`config.mk`:
```
export PLATFORM = ihp-sg13g2
export DESIGN_NAME = wptr_full_flat
export DESIGN_NICKNAME = d
export VERILOG_FILES = /design/src/rtl/wptr_full_if.sv /design/src/rtl/wptr_full.sv /design/src/flat_wrapper.sv
export SDC_FILE = /design/constraint.sdc
export NUM_CORES = 1
export LEC_CHECK = 0
export BUFFER_PORTS_ARGS = -buffer_cell sg13g2_buf_2
export CORE_MARGIN = 17
export CORE_UTILIZATION = 50
export CTS_CLUSTER_DIAMETER = 150
export CTS_CLUSTER_SIZE = 8
export DETAILED_ROUTE_END_ITERATION = 10
export PLACE_DENSITY = 0.75
export SLEW_MARGIN = 25
export SYNTH_ARGS = -nofsm -noshare
export SYNTH_HDL_FRONTEND = slang
export SYNTH_SLANG_ARGS = --single-unit
```
`constraint.sdc`:
```
create_clock -name wclk -period 6 [get_ports wclk]
set_input_delay 1.8 -clock wclk [delete_from_list [all_inputs] [get_ports wclk]]
set_output_delay 1.8 -clock wclk [all_outputs]
set_load 0.02 [all_outputs]
```
`src/rtl/wptr_full_if.sv`:
```
// Write-side bus of the async FIFO pointer controller: the producer's request,
// the read-domain Gray pointer, and the write address and status returned to
// the producer and memory.
interface wptr_full_if #(
  parameter int ADDRSIZE = 4
);
  logic                winc;
  logic [ADDRSIZE:0]   rptr;
  logic [ADDRSIZE-1:0] waddr;
  logic [ADDRSIZE:0]   wptr;
  logic                wfull;
  logic                walmost_full;
  logic [ADDRSIZE:0]   wfill;
  logic                wovf;

  // Producer / surrounding FIFO side.
  modport master (
    output winc, rptr,
    input  waddr, wptr, wfull, walmost_full, wfill, wovf
  );

  // Pointer controller side.
  modport slave (
    input  winc, rptr,
    output waddr, wptr, wfull, walmost_full, wfill, wovf
  );
endinterface

```
`src/rtl/wptr_full.sv`:
```
// Write-domain pointer and full-flag controller for a dual-clock FIFO.
// Keeps the binary/Gray write pointers, synchronises the read Gray pointer
// into wclk, and produces registered full, almost-full, fill and overflow.
// ADDRSIZE must be at least 2 (the full compare inverts the top two bits).
module wptr_full #(
  parameter int ADDRSIZE     = 4,
  parameter int AFULL_THRESH = 14
) (
  input  logic         wclk,
  input  logic         wrst_n,
  wptr_full_if.slave   bus
);

  localparam int               DEPTH    = 1 << ADDRSIZE;
  localparam logic [ADDRSIZE:0] DEPTH_W  = (ADDRSIZE + 1)'(DEPTH);
  localparam logic [ADDRSIZE:0] THRESH_W = (ADDRSIZE + 1)'(AFULL_THRESH);

  logic [ADDRSIZE:0] wq1_rptr;
  logic [ADDRSIZE:0] wq2_rptr;
  logic [ADDRSIZE:0] wbin;
  logic [ADDRSIZE:0] wptr_q;
  logic [ADDRSIZE:0] wfill_q;
  logic              wfull_q;
  logic              walmost_full_q;
  logic              wovf_q;

  logic              winc_ok;
  logic [ADDRSIZE:0] wbinnext;
  logic [ADDRSIZE:0] wgraynext;
  logic [ADDRSIZE:0] rbin_s;
  logic [ADDRSIZE:0] fill_raw;
  logic [ADDRSIZE:0] fill_next;
  logic              full_next;
  logic              afull_next;

  // Two-flop synchroniser for the read-domain Gray pointer; nothing else sees rptr.
  // NOTE: flops take non-blocking assignments and reset asynchronously so that
  // every register updates from pre-edge values and clears without a clock.
  always_ff @(posedge wclk or negedge wrst_n) begin
    if (!wrst_n) begin
      wq1_rptr <= '0;
      wq2_rptr <= '0;
    end else begin
      wq1_rptr <= bus.rptr;
      wq2_rptr <= wq1_rptr;
    end
  end

  // Next-pointer, full compare and occupancy computed from the synchronised pointer.
  // NOTE: every output of this block is assigned on every path, so no latch is inferred.
  always_comb begin
    winc_ok   = bus.winc & ~wfull_q;
    wbinnext  = wbin + {{ADDRSIZE{1'b0}}, winc_ok};
    wgraynext = (wbinnext >> 1) ^ wbinnext;

    // Full when the next write pointer has lapped the read pointer exactly once:
    // in Gray code that is the top two bits inverted, the rest equal.
    full_next = (wgraynext == {~wq2_rptr[ADDRSIZE:ADDRSIZE-1], wq2_rptr[ADDRSIZE-2:0]});

    // Gray-to-binary: each bit is the XOR of itself and all bits above it.
    rbin_s = '0;
    for (int i = 0; i <= ADDRSIZE; i++) begin
      rbin_s[i] = ^(wq2_rptr >> i);
    end

    fill_raw = wbinnext - rbin_s;
    // A legal read pointer never trails by more than DEPTH; the clamp only
    // matters if the read side is reset or misbehaves independently.
    fill_next  = (fill_raw > DEPTH_W) ? DEPTH_W : fill_raw;
    afull_next = (fill_next >= THRESH_W);
  end

  // Write pointer registers; a refused write leaves wbinnext equal to wbin.
  always_ff @(posedge wclk or negedge wrst_n) begin
    if (!wrst_n) begin
      wbin   <= '0;
      wptr_q <= '0;
    end else begin
      wbin   <= wbinnext;
      wptr_q <= wgraynext;
    end
  end

  // Registered status flags and fill level; overflow is sticky until reset.
  always_ff @(posedge wclk or negedge wrst_n) begin
    if (!wrst_n) begin
      wfull_q        <= 1'b0;
      walmost_full_q <= 1'b0;
      wfill_q        <= '0;
      wovf_q         <= 1'b0;
    end else begin
      wfull_q        <= full_next;
      walmost_full_q <= afull_next;
      wfill_q        <= fill_next;
      wovf_q         <= wovf_q | (bus.winc & wfull_q);
    end
  end

  assign bus.waddr        = wbin[ADDRSIZE-1:0];
  assign bus.wptr         = wptr_q;
  assign bus.wfull        = wfull_q;
  assign bus.walmost_full = walmost_full_q;
  assign bus.wfill        = wfill_q;
  assign bus.wovf         = wovf_q;

endmodule

```
`src/flat_wrapper.sv`:
```
// flat-port wrapper written by rule: the top's interface ports become plain ports
module wptr_full_flat 
#(
  parameter int ADDRSIZE     = 4,
  parameter int AFULL_THRESH = 14
)
  (wclk, wrst_n, bus_winc, bus_rptr, bus_waddr, bus_wptr, bus_wfull, bus_walmost_full, bus_wfill, bus_wovf);
  wptr_full_if #(.ADDRSIZE(ADDRSIZE)) bus_i ();
  input  logic wclk;
  input  logic wrst_n;
  input wire logic [$bits(bus_i.winc)-1:0] bus_winc;
  input wire logic [$bits(bus_i.rptr)-1:0] bus_rptr;
  output wire logic [$bits(bus_i.waddr)-1:0] bus_waddr;
  output wire logic [$bits(bus_i.wptr)-1:0] bus_wptr;
  output wire logic [$bits(bus_i.wfull)-1:0] bus_wfull;
  output wire logic [$bits(bus_i.walmost_full)-1:0] bus_walmost_full;
  output wire logic [$bits(bus_i.wfill)-1:0] bus_wfill;
  output wire logic [$bits(bus_i.wovf)-1:0] bus_wovf;
  assign bus_i.winc = bus_winc;
  assign bus_i.rptr = bus_rptr;
  assign bus_waddr = bus_i.waddr;
  assign bus_wptr = bus_i.wptr;
  assign bus_wfull = bus_i.wfull;
  assign bus_walmost_full = bus_i.walmost_full;
  assign bus_wfill = bus_i.wfill;
  assign bus_wovf = bus_i.wovf;
  wptr_full #(.ADDRSIZE(ADDRSIZE), .AFULL_THRESH(AFULL_THRESH)) u_core (.wclk(wclk), .wrst_n(wrst_n), .bus(bus_i));
endmodule
```
`ihp-sg13g2_excerpts/config.mk`:
```
# From ihp-sg13g2/config.mk (excerpt)
# A value set with ?= is a default, which the design's own settings replace.
export DONT_USE_CELLS += \
sg13g2_lgcp_1 \
sg13g2_sighold \
sg13g2_slgcp_1 \
sg13g2_dfrbp_2
export CORE_MARGIN ?= 17.5
export PLACE_DENSITY ?= 0.65
export MIN_ROUTING_LAYER    ?= Metal2
export MAX_ROUTING_LAYER    ?= Metal5
```
`ihp-sg13g2_excerpts/tech.lef`:
```
# From ihp-sg13g2/lef/sg13g2_tech.lef (excerpt)
LAYER Metal1
  TYPE ROUTING ;
  DIRECTION HORIZONTAL ;
  PITCH 0.42 ;
  WIDTH 0.16 ;
END Metal1
LAYER Metal2
  TYPE ROUTING ;
  DIRECTION VERTICAL ;
  PITCH 0.48 ;
  WIDTH 0.20 ;
END Metal2
LAYER Metal3
  TYPE ROUTING ;
  DIRECTION HORIZONTAL ;
  PITCH 0.42 ;
  WIDTH 0.20 ;
END Metal3
LAYER Metal4
  TYPE ROUTING ;
  DIRECTION VERTICAL ;
  PITCH 0.48 ;
  WIDTH 0.20 ;
END Metal4
LAYER Metal5
  TYPE ROUTING ;
  DIRECTION HORIZONTAL ;
  PITCH 0.42 ;
  WIDTH 0.20 ;
END Metal5
# From ihp-sg13g2/lef/sg13g2_stdcell.lef (excerpt)
SITE CoreSite
  CLASS CORE ;
  SIZE 0.48 BY 3.78 ;
END CoreSite
```
`ihp-sg13g2_excerpts/setRC.tcl`:
```
# From ihp-sg13g2/setRC.tcl (excerpt)
# kohm/um and pF/um, for estimates until the routed wires are extracted.
set_layer_rc -layer Metal2 -resistance 2.53519E-03 -capacitance 1.69121E-04
set_layer_rc -layer Metal3 -resistance 1.54329E-03 -capacitance 1.82832E-04
set_layer_rc -layer Metal4 -resistance 6.31424E-04 -capacitance 1.66454E-04
set_layer_rc -layer Metal5 -resistance 6.84051E-04 -capacitance 8.57431E-05
set_wire_rc -signal -resistance 2.07259E-03 -capacitance 1.73072E-04
set_wire_rc -clock -resistance 2.48603E-03 -capacitance 1.44812E-04
```
`ihp-sg13g2_excerpts/cells.lib`:
```
/* An excerpt, not the whole library; the values are those that the flow read. It holds, for a
   selection of cell families, the type with the most total area after synthesis of run 1. It also
   covers part of the worst setup path after layout of run 1. Some of that path's arcs have their
   delay table, with only the index points near the path's slews and loads. Of an arc's conditions,
   only those that set its delay on the path are kept. Further tables are examples, with their first
   few index points only. Everything else is left out. */
/* ihp-sg13g2/lib/sg13g2_stdcell_typ_1p20V_25C.lib */
library (sg13g2_stdcell_typ_1p20V_25C) {
  delay_model : table_lookup;
  capacitive_load_unit (1,pf);
  leakage_power_unit : "1pW";
  time_unit : "1ns";
  voltage_unit : "1V";
  nom_temperature : 25;
  nom_voltage : 1.2;
  operating_conditions (sg13g2_stdcell_typ_1p20V_25C) {
    process : 1;
    temperature : 25;
    voltage : 1.2;
  }
  power_lut_template (POWER_7x7ds1) {
    variable_1 : input_transition_time;
    variable_2 : total_output_net_capacitance;
  }
  lu_table_template (TIMING_DELAY_7x7ds1) {
    variable_1 : input_net_transition;
    variable_2 : total_output_net_capacitance;
  }
  power_lut_template (passive_POWER_7x1ds1) {
    variable_1 : input_transition_time;
  }
  cell (sg13g2_a221oi_1) {
    area : 14.5152;
    cell_leakage_power : 157.856;
    pin (Y) {
      direction : "output";
      function : "!((A1*A2)+(B1*B2)+C1)";
      max_capacitance : 0.3;
    }
    pin (A1) {
      direction : "input";
      capacitance : 0.00296655;
      rise_capacitance : 0.00294125;
      fall_capacitance : 0.00299185;
    }
    pin (A2) {
      direction : "input";
      capacitance : 0.00300247;
      rise_capacitance : 0.00305076;
      fall_capacitance : 0.00295419;
    }
    pin (B1) {
      direction : "input";
      capacitance : 0.00292453;
      rise_capacitance : 0.00291621;
      fall_capacitance : 0.00293285;
    }
    pin (B2) {
      direction : "input";
      capacitance : 0.00302059;
      rise_capacitance : 0.00308525;
      fall_capacitance : 0.00295594;
    }
    pin (C1) {
      direction : "input";
      capacitance : 0.0028559;
      rise_capacitance : 0.00293337;
      fall_capacitance : 0.00277843;
    }
  }
  cell (sg13g2_and3_1) {
    area : 12.7008;
    pin (X) {
      direction : "output";
      function : "(A*B*C)";
      max_capacitance : 0.3;
      timing () {
        related_pin : "A";
        timing_sense : positive_unate;
        timing_type : combinational;
        cell_rise (TIMING_DELAY_7x7ds1) {
          index_1 ("0.174, 0.3294");
          index_2 ("0.001, 0.0234");
          values ( \
            "0.144849, 0.222502", \
            "0.178454, 0.258423" \
          );
        }
      }
    }
    pin (A) {
      direction : "input";
      capacitance : 0.00253572;
      rise_capacitance : 0.0025286;
      fall_capacitance : 0.00254283;
    }
    pin (B) {
      direction : "input";
      capacitance : 0.00251441;
      rise_capacitance : 0.00255653;
      fall_capacitance : 0.00247229;
    }
    pin (C) {
      direction : "input";
      capacitance : 0.00252248;
      rise_capacitance : 0.00257661;
      fall_capacitance : 0.00246835;
    }
  }
  cell (sg13g2_and4_1) {
    area : 14.5152;
    cell_leakage_power : 151.909;
    pin (X) {
      direction : "output";
      function : "(A*B*C*D)";
      max_capacitance : 0.3;
    }
    pin (A) {
      direction : "input";
      capacitance : 0.00236977;
      rise_capacitance : 0.0023564;
      fall_capacitance : 0.00238314;
    }
    pin (B) {
      direction : "input";
      capacitance : 0.00249579;
      rise_capacitance : 0.00253026;
      fall_capacitance : 0.00246131;
    }
    pin (C) {
      direction : "input";
      capacitance : 0.00249119;
      rise_capacitance : 0.00253497;
      fall_capacitance : 0.00244741;
    }
    pin (D) {
      direction : "input";
      capacitance : 0.00249915;
      rise_capacitance : 0.00255237;
      fall_capacitance : 0.00244592;
    }
  }
  cell (sg13g2_buf_2) {
    area : 9.072;
    pin (X) {
      direction : "output";
      function : "A";
      max_capacitance : 0.6;
      timing () {
        related_pin : "A";
        timing_sense : positive_unate;
        timing_type : combinational;
        cell_rise (TIMING_DELAY_7x7ds1) {
          index_1 ("0.0186, 0.0966");
          index_2 ("0.001, 0.0468");
          values ( \
            "0.0560683, 0.126202", \
            "0.0935084, 0.164723" \
          );
        }
      }
    }
    pin (A) {
      direction : "input";
      capacitance : 0.00261926;
      rise_capacitance : 0.002663;
      fall_capacitance : 0.00257552;
    }
  }
  cell (sg13g2_dfrbpq_1) {
    area : 48.9888;
    cell_leakage_power : 510.516;
    pin (Q) {
      direction : "output";
      function : "IQ";
      max_capacitance : 0.3;
    }
    pin (CLK) {
      direction : "input";
      capacitance : 0.00276968;
      rise_capacitance : 0.00296935;
      fall_capacitance : 0.00253673;
      internal_power () {
        rise_power (passive_POWER_7x1ds1) {
          index_1 ("0.0186, 0.0966");
          values ( \
            "0.0110468, 0.0106605" \
          );
        }
      }
    }
    pin (D) {
      direction : "input";
      capacitance : 0.00141962;
      rise_capacitance : 0.00140953;
      fall_capacitance : 0.00142972;
    }
    pin (RESET_B) {
      direction : "input";
      capacitance : 0.00508666;
      rise_capacitance : 0.00509659;
      fall_capacitance : 0.00507838;
    }
    ff (IQ,IQN) {
      clear : "RESET_B'";
      clocked_on : "CLK";
      next_state : "D";
    }
  }
  cell (sg13g2_mux2_1) {
    area : 18.144;
    pin (X) {
      direction : "output";
      function : "(!S*A0)+(S*A1)";
      max_capacitance : 0.3;
      timing () {
        related_pin : "S";
        timing_sense : negative_unate;
        timing_type : combinational;
        when : "(A0 * !A1)";
        cell_fall (TIMING_DELAY_7x7ds1) {
          index_1 ("0.174, 0.3294");
          index_2 ("0.001, 0.0234");
          values ( \
            "0.193266, 0.259153", \
            "0.223782, 0.289763" \
          );
        }
      }
    }
    pin (A0) {
      direction : "input";
      capacitance : 0.00278055;
      rise_capacitance : 0.00282301;
      fall_capacitance : 0.00273808;
    }
    pin (A1) {
      direction : "input";
      capacitance : 0.00288461;
      rise_capacitance : 0.0029269;
      fall_capacitance : 0.00284232;
    }
    pin (S) {
      direction : "input";
      capacitance : 0.00505031;
      rise_capacitance : 0.00509659;
      fall_capacitance : 0.00500403;
    }
  }
  cell (sg13g2_nor2_1) {
    area : 7.2576;
    cell_leakage_power : 82.9235;
    pin (Y) {
      direction : "output";
      function : "!(A+B)";
      max_capacitance : 0.3;
    }
    pin (A) {
      direction : "input";
      capacitance : 0.00304068;
      rise_capacitance : 0.00301218;
      fall_capacitance : 0.00306918;
    }
    pin (B) {
      direction : "input";
      capacitance : 0.00291906;
      rise_capacitance : 0.00299277;
      fall_capacitance : 0.00284534;
    }
  }
  cell (sg13g2_nor4_2) {
    area : 21.7728;
    pin (Y) {
      direction : "output";
      function : "!(A+B+C+D)";
      max_capacitance : 0.6;
      timing () {
        related_pin : "A";
        timing_sense : negative_unate;
        timing_type : combinational;
        cell_rise (TIMING_DELAY_7x7ds1) {
          index_1 ("0.0966, 0.174");
          index_2 ("0.001, 0.0468");
          values ( \
            "0.13666, 0.41212", \
            "0.153314, 0.431654" \
          );
        }
      }
    }
    pin (A) {
      direction : "input";
      capacitance : 0.00575888;
      rise_capacitance : 0.00569235;
      fall_capacitance : 0.0058254;
    }
    pin (B) {
      direction : "input";
      capacitance : 0.00571716;
      rise_capacitance : 0.00569981;
      fall_capacitance : 0.0057345;
    }
    pin (C) {
      direction : "input";
      capacitance : 0.00567206;
      rise_capacitance : 0.00570015;
      fall_capacitance : 0.00564397;
    }
    pin (D) {
      direction : "input";
      capacitance : 0.00553397;
      rise_capacitance : 0.00571868;
      fall_capacitance : 0.00534926;
    }
  }
  cell (sg13g2_xnor2_1) {
    area : 14.5152;
    cell_leakage_power : 194.767;
    pin (Y) {
      direction : "output";
      function : "!(A^B)";
      max_capacitance : 0.3;
      timing () {
        related_pin : "B";
        timing_sense : non_unate;
        timing_type : combinational;
        cell_rise (TIMING_DELAY_7x7ds1) {
          index_1 ("0.174, 0.3294");
          index_2 ("0.001, 0.0234");
          values ( \
            "0.0931871, 0.250497", \
            "0.117208, 0.310498" \
          );
        }
      }
      internal_power () {
        related_pin : "B";
        rise_power (POWER_7x7ds1) {
          index_1 ("0.0186, 0.0966, 0.174");
          index_2 ("0.001, 0.0234");
          values ( \
            "0.00795466, 0.0079216", \
            "0.00761747, 0.00777512", \
            "0.00762305, 0.00778906" \
          );
        }
      }
    }
    pin (A) {
      direction : "input";
      capacitance : 0.00562179;
      rise_capacitance : 0.00565498;
      fall_capacitance : 0.0055886;
    }
    pin (B) {
      direction : "input";
      capacitance : 0.00508831;
      rise_capacitance : 0.00510961;
      fall_capacitance : 0.00506701;
    }
  }
}
```
The excerpt's cells in the synthesized netlist of run 1
{"cell": "dfrbpq_1", "n": 27, "total_area_um2": 1322.7}
{"cell": "xnor2_1", "n": 17, "total_area_um2": 246.8}
{"cell": "nor2_1", "n": 9, "total_area_um2": 65.3}
{"cell": "and4_1", "n": 4, "total_area_um2": 58.1}
{"cell": "a221oi_1", "n": 3, "total_area_um2": 43.5}
{"cell": "and3_1", "n": 3, "total_area_um2": 38.1}
{"cell": "mux2_1", "n": 2, "total_area_um2": 36.3}
{"cell": "nor4_2", "n": 1, "total_area_um2": 21.8}
{"cell": "other types (14)", "n": 40, "total_area_um2": 373.7}
{"cell": "all cells", "n": 106, "total_area_um2": 2206.3}

Slew, load and delay along the final worst setup path of run 1
Extracted parasitics: loads include the wires, and delays are computed at the effective capacitance, not at the whole load.
{"block": "layout_launch", "kind": "input to register", "port_arrival_ns": 1.8000}
{"cell": "buf_2", "pins": "A->X", "edge_in_out": "rise->rise", "input_wire_delay_ns": 0.0000, "in_slew_ns": 0.0001, "load_cap_pF": 0.0086, "cell_delay_ns": 0.0587, "out_arrival_ns": 1.8588}
{"cell": "nor2b_2", "pins": "B_N->Y", "edge_in_out": "rise->rise", "input_wire_delay_ns": 0.0001, "in_slew_ns": 0.0279, "load_cap_pF": 0.0401, "cell_delay_ns": 0.1982, "out_arrival_ns": 2.0571}
{"cell": "mux2_1", "pins": "S->X", "edge_in_out": "rise->fall", "input_wire_delay_ns": 0.0005, "in_slew_ns": 0.1804, "load_cap_pF": 0.0087, "cell_delay_ns": 0.2171, "out_arrival_ns": 2.2747}
{"cell": "and2_1", "pins": "B->X", "edge_in_out": "fall->fall", "input_wire_delay_ns": 0.0001, "in_slew_ns": 0.0504, "load_cap_pF": 0.0056, "cell_delay_ns": 0.0877, "out_arrival_ns": 2.3625}
{"cell": "a221oi_1", "pins": "A2->Y", "edge_in_out": "fall->rise", "input_wire_delay_ns": 0.0000, "in_slew_ns": 0.0297, "load_cap_pF": 0.0210, "cell_delay_ns": 0.3012, "out_arrival_ns": 2.6638}
{"cell": "a21oi_1", "pins": "A1->Y", "edge_in_out": "rise->fall", "input_wire_delay_ns": 0.0003, "in_slew_ns": 0.3168, "load_cap_pF": 0.0077, "cell_delay_ns": 0.1568, "out_arrival_ns": 2.8209}
{"cell": "nor4_2", "pins": "A->Y", "edge_in_out": "fall->rise", "input_wire_delay_ns": 0.0001, "in_slew_ns": 0.1098, "load_cap_pF": 0.0138, "cell_delay_ns": 0.2166, "out_arrival_ns": 3.0376}
{"cell": "xnor2_1", "pins": "B->Y", "edge_in_out": "rise->rise", "input_wire_delay_ns": 0.0001, "in_slew_ns": 0.1759, "load_cap_pF": 0.0214, "cell_delay_ns": 0.2368, "out_arrival_ns": 3.2746}
{"cell": "and3_1", "pins": "A->X", "edge_in_out": "rise->rise", "input_wire_delay_ns": 0.0004, "in_slew_ns": 0.2161, "load_cap_pF": 0.0023, "cell_delay_ns": 0.1584, "out_arrival_ns": 3.4333}
{"block": "layout_path_end", "arrival_time_ns": 3.4334, "required_time_ns": 6.0778, "slack_ns": 2.6444}

==> flow_metrics.tcl, run 1 <==
set metrics [dict create \
    synth-seq-cells 27 \
    grtUsageTotal_pct 5.02 \
    cts_buffers 5 \
    wl_um 3210 \
    end_kind "flop" \
    slowest_stage "a221oi_1" \
    netlist_area_um2 2210 \
    cp_data_arrival_time_ns 3.43 \
    wirelength_metal2_um 1770 \
    antenna_found_initial 0 \
    place.gp.congestion 0.475 \
    hold_path_class "reg2reg" \
    yosys.area.top_type "dfrbpq_1" \
    syn_to_final_growth_pct 13.8 \
    synth_flop_cell "dfrbpq_1" \
    viasPerCell 5.98 \
    yosysTopAreaCellShare_pct 60.0 \
    critPathRequiredTime_ns 6.08 \
    critical_path.max_stage_delay_ns 0.30 \
    clkSinkCount 27 \
    grt_pass1_vias 917 \
    n_tap_cell 0 \
    slew_violations 0 \
    drv_fanout 0 \
    grt_max_degree 9 \
    fmax_mhz 298 \
    die_x_um 100 \
    tightest_slew_ns 0.317 \
    synthTopCellsByCount "dfrbpq_1, xnor2_1, nor2_1, inv_1" \
    clk_pin_slew_ns 0.08 \
    path_class "in2reg" \
    wl_metal3_um 1330 \
    ys.warnings.count 1 \
    critPathLaunchType "input port" \
    crit_fanout 7 \
    clockRootBuffer "buf_2" \
    period_needed_ns 3.36 \
    synth_cells 106 \
    fin_skew_ns 0.0123 \
    post-synth-top-count-cell "dfrbpq_1" \
    ys_seq_area_share_pct 60.0 \
    fin_setup_tns_ns 0 \
    wire_per_inst_um 22.8 \
    finalCritPeriodShare_pct 55.9 \
    core_area_um2 4230 \
    post_synth.cell_area_avg_um2 20.8 \
    setup_viol 0 \
    crit_chain "buf_2 -> nor2b_2 -> mux2_1 -> and2_1 -> a221oi_1 -> a21oi_1 -> nor4_2 -> xnor2_1 -> and3_1" \
    die-area_um2 10100 \
    multi_input_area_um2 856 \
    ys_types 22 \
    synth_nets 114 \
    start_util_pct 52.2 \
    drc 0 \
    insertedDiodeCount 0 \
    grt_pass1_wl_um 5460 \
    status "complete, no violations" \
    die_h_um 100 \
    leakagePower_nw 119 \
    cts-resized-gates 0 \
    total_power_mw 0.687 \
    dr.pass1.iters 4 \
    finalHoldViolCount 0 \
    rsz0062_at_grt "false" \
    cts_setup_buffers 0 \
    powerDensity_nw_per_um2 274 \
    drt_iter0_drc 48 \
    slew_headroom_pct 87.4 \
    clk_latency_ns 0.20 \
    layout-drive-gt1-share_pct 23.4 \
    cts-htree-levels 2 \
    ir_drop_uv 1560 \
    max-cap-violations 0 \
    clock_path_buffers 2 \
    io_pins 25 \
    nets 150 \
    cts_tree "done" \
    rows 17 \
    fillers 228 \
    regArea_um2 1320 \
    ant_nets 0 \
    dr_wl_metal4_um 107 \
    overflow 0 \
    detailed_place_hpwl_um 2540 \
    portBuffers 24 \
    vias 843 \
    synthTopCellsByArea "dfrbpq_1, xnor2_1, nor2_1" \
    ctsHoldBuffers 0 \
]
layer usage:
metal	vias up	share of wire (%)	global-route usage (%)
Metal1	453	-	-
Metal2	376	55	13.7
Metal3	14	42	7.01
Metal4	0	3.3	0.249
Metal5	-	0	0
placed cells by master, fill, tap and decap left out:
cell type  count
o21ai_1        4
a21oi_1        4
nand2_2        1
a22oi_1        1
nand2b_1       3
nor2b_2        1
a21o_1         3
nor3_1         4
and3_1         3
and4_1         4
buf_2         29
inv_1          6
nor4_2         1
xor2_1         3
a221oi_1       3
nand2_1        4
nor2b_1        3
xnor2_1       17
mux2_1         2
nor2_1         9
dfrbpq_1      27
and2_1         3
buf_1          5
or2_2          1
flip-flops by register name (all words and copies together), names as in the netlist:
signal and count:
u_core.bus.wovf 1, u_core.wq2_rptr 5, u_core.bus.wptr 4, u_core.wbin 5, u_core.bus.wfill 5, u_core.wq1_rptr 5, u_core.bus.wfull 1, u_core.bus.walmost_full 1
kinds of logic (layout without fill, tap and decap cells):
family | Yosys count | in the layout | synth area share [%]
buffers and inverters | 5 | 40 | 1.23
AO/OA/AOI/OAI | 15 | 15 | 7.48
XOR/XNOR | 20 | 20 | 13.2
multiplexers | 2 | 2 | 1.64
flip-flops | 27 | 27 | 60.0
AND/OR/NAND/NOR | 37 | 37 | 16.5
per-stage QoR:
step                      hold slack, ns  utilization [%]  setup slack, ns  area (um2)  instances
after floorplan                    0.184                -             2.72        2210        106
after global placement             0.185             58.2             2.61        2460        135
after detailed placement           0.186             58.2             2.48        2460        135
after CTS                          0.198             59.4             2.68        2510        141
after global routing               0.196             59.4             2.55        2510        141
final                              0.195             59.4             2.64        2510        141
path summary, 6_finish.rpt:
kind	startpoint	end	slack, ns	depth (start not counted)
setup / recovery	bus_winc	u_core.bus.wfull	2.64	9
hold / removal	u_core.wq1_rptr[0]	u_core.wq2_rptr[0]	0.19	0
setup reg to reg	u_core.wbin[0]	u_core.bus.wfull	4.11	9
hold reg to reg	u_core.wq1_rptr[0]	u_core.wq2_rptr[0]	0.19	0
max in group asynchronous	wrst_n	u_core.bus.wfull	3.69	3
min in group asynchronous	wrst_n	u_core.wq1_rptr[4]	1.82	1
where the power goes:
group | internal [mW] | switching (mW)
clock network | 0.0173 | 0.0335
logic | 0.122 | 0.163
registers | 0.330 | 0.0213
total | 0.469 | 0.218
critical path: cells and delay by family:
kind | cells | cell delay, ns
AOI/OAI and AO/OA | 2 | 0.46
and+or+nand+nor | 4 | 0.67
xor gates and xnor gates | 1 | 0.24
muxes | 1 | 0.22
buffers and inverters | 1 | 0.06
area by class of cell:
type / instances / share of cell area [%]
repair buffers: 29 / 10.1
flip-flops and latches: 27 / 52.7
multi-input cells: 74 / 34.1
clock inverters: 1 / 0.217
clock buffers: 5 / 1.81
inverters: 5 / 1.08
(Power assumes the default switching activity.)
==> inputs of run 2 (changes only) <==
clock period = 3.1 ns   (was 6 ns; I/O delays follow)
==> flow_metrics.tcl, run 2 (same netlist as run 1, synthesis figures left out) <==
set metrics [dict create \
    tightest_slew_ns 0.306 \
    die_h_um 100 \
    rsz0062_at_grt "false" \
    slew_headroom_pct 87.8 \
    cp_data_arrival_time_ns 2.50 \
    place_ws_ns 0.481 \
    layoutNonFillerInstCount 141 \
    vias 835 \
    fillers 228 \
    period_needed_ns 2.39 \
    fin_skew_ns 0.0112 \
    grt_max_degree 9 \
    end_kind "flop" \
    dpl_cell_area_um2 2460 \
    dr.pass1.iters 4 \
    core_area_um2 4230 \
    slew_violations 0 \
    layout-drive-gt1-share_pct 23.4 \
    grt_pass1_wl_um 5300 \
    cts_setup_buffers 0 \
    internal-power_mw 0.907 \
    layout_commonest_cell "buf_2" \
    clk_latency_ns 0.21 \
    clock_path_buffers 2 \
    wirelength_metal2_um 1880 \
    critPathRequiredTime_ns 3.21 \
    combPwrFrac_pct 41.4 \
    ir_drop_uv 4350 \
    max-cap-violations 0 \
    critical_path.max_stage_delay_ns 0.29 \
    clk_pin_slew_ns 0.08 \
    layout_common_cells "buf_2, dfrbpq_1, xnor2_1, nor2_1, inv_1" \
    viasPerCell 5.92 \
    die-area_um2 10100 \
    insertedDiodeCount 0 \
    wl_metal3_um 1350 \
    clockRootBuffer "buf_2" \
    cts-resized-gates 0 \
    critPathLaunchType "input port" \
    crit_family "simple AND/OR/NAND/NOR gates" \
    drv_fanout 0 \
    hold_path_class "reg2reg" \
    grt_pass1_vias 867 \
    portBuffers 24 \
    wire_per_inst_um 23.7 \
    overflow 0 \
    finalCritPeriodShare_pct 77.2 \
    syn_to_final_growth_pct 13.8 \
    power.switching_mw 0.427 \
    die_x_um 100 \
    finalHoldViolCount 0 \
    n_tap_cell 0 \
    cts_tree "done" \
    fin_setup_tns_ns 0 \
    setup_viol 0 \
    top_layer "Metal4" \
    io_pins 25 \
    ctsHoldBuffers 0 \
    drt_iter0_drc 56 \
    cts_buffers 5 \
    switching_share_pct 32.0 \
    wl_um 3340 \
    start_util_pct 52.2 \
    rows 17 \
    cp_num_buf_inv 1 \
    clockPowerShare_pct 7.7 \
    clkSinkCount 27 \
    powerDensity_nw_per_um2 531 \
    ant_nets 0 \
    cts-htree-levels 2 \
    antenna_found_initial 0 \
    fin_ws_ns 0.707 \
    nets 150 \
    fin_util_pct 59.4 \
    crit_chain "buf_2 -> nor2b_2 -> mux2_1 -> and2_1 -> a221oi_1 -> a21oi_1 -> nor4_2 -> xnor2_1 -> and3_1" \
    dp.cells 135 \
    fmax_mhz 418 \
    seq_power_share_pct 50.9 \
    crit_fanout 7 \
    final_area_um2 2510 \
    place.gp.congestion 0.472 \
    status "complete, no violations" \
    path_class "in2reg" \
    detailed_place_hpwl_um 2630 \
    dr_wl_metal4_um 119 \
    drc 0 \
    slowest_stage "a221oi_1" \
    leakagePower_nw 120 \
    grtUsageTotal_pct 5.09 \
]
## run 2: power groups by stage
stage	Clock [mW]	Sequential, mW	Combinational (mW)
2_1_floorplan	0	0.742	0.330
3_3_place_gp	0	0.685	0.541
3_5_place_dp	0	0.689	0.558
4_1_cts	0.107	0.679	0.562
5_1_grt	0.122	0.686	0.614
6_report	0.102	0.679	0.552
## run 2: per-stage QoR
stage	hold WS, ns	power, mW
floorplan	0.184	1.07
CTS	0.205	1.35
global placement	0.184	1.23
finish	0.202	1.33
detailed placement	0.186	1.25
global route	0.213	1.42
## run 2: final timing paths
| path | startpoint | end | slack [ns] | cells past startpoint |
|---|---|---|---|---|
| max in group asynchronous | wrst_n | u_core.wbin[0] | 1.65 | 3 |
| min | u_core.wq1_rptr[2] | u_core.wq2_rptr[2] | 0.20 | 0 |
| min in group asynchronous | wrst_n | u_core.wbin[4] | 0.95 | 1 |
| max | bus_winc | u_core.bus.wfull | 0.71 | 9 |
| min reg2reg | u_core.wq1_rptr[2] | u_core.wq2_rptr[2] | 0.20 | 0 |
| max reg2reg | u_core.wbin[0] | u_core.bus.wfull | 1.26 | 9 |
## run 2: area by class of cell
class	count	area (um2)	share of cell area [%]
clock buffers	5	45.4	1.81
clock inverters	1	5.44	0.217
inverters	5	27.2	1.08
multi-input cells	74	856	34.1
flip-flops and latches	27	1320	52.7
repair buffers	29	254	10.1
## run 2: worst register-to-register path, stage delays in order (launching register included)
cell      delay (ns)
dfrbpq_1        0.29
and2_1          0.17
nand2_2         0.06
xor2_1          0.11
buf_1           0.22
o21ai_1         0.18
and4_1          0.15
nor4_2          0.18
xnor2_1         0.22
and3_1          0.15
## run 2: metal layers
metal / vias up / global-route usage, %
Metal3: 14 / 6.98
Metal5: - / 0
Metal2: 365 / 13.8
Metal4: 0 / 0.548
Metal1: 456 / -
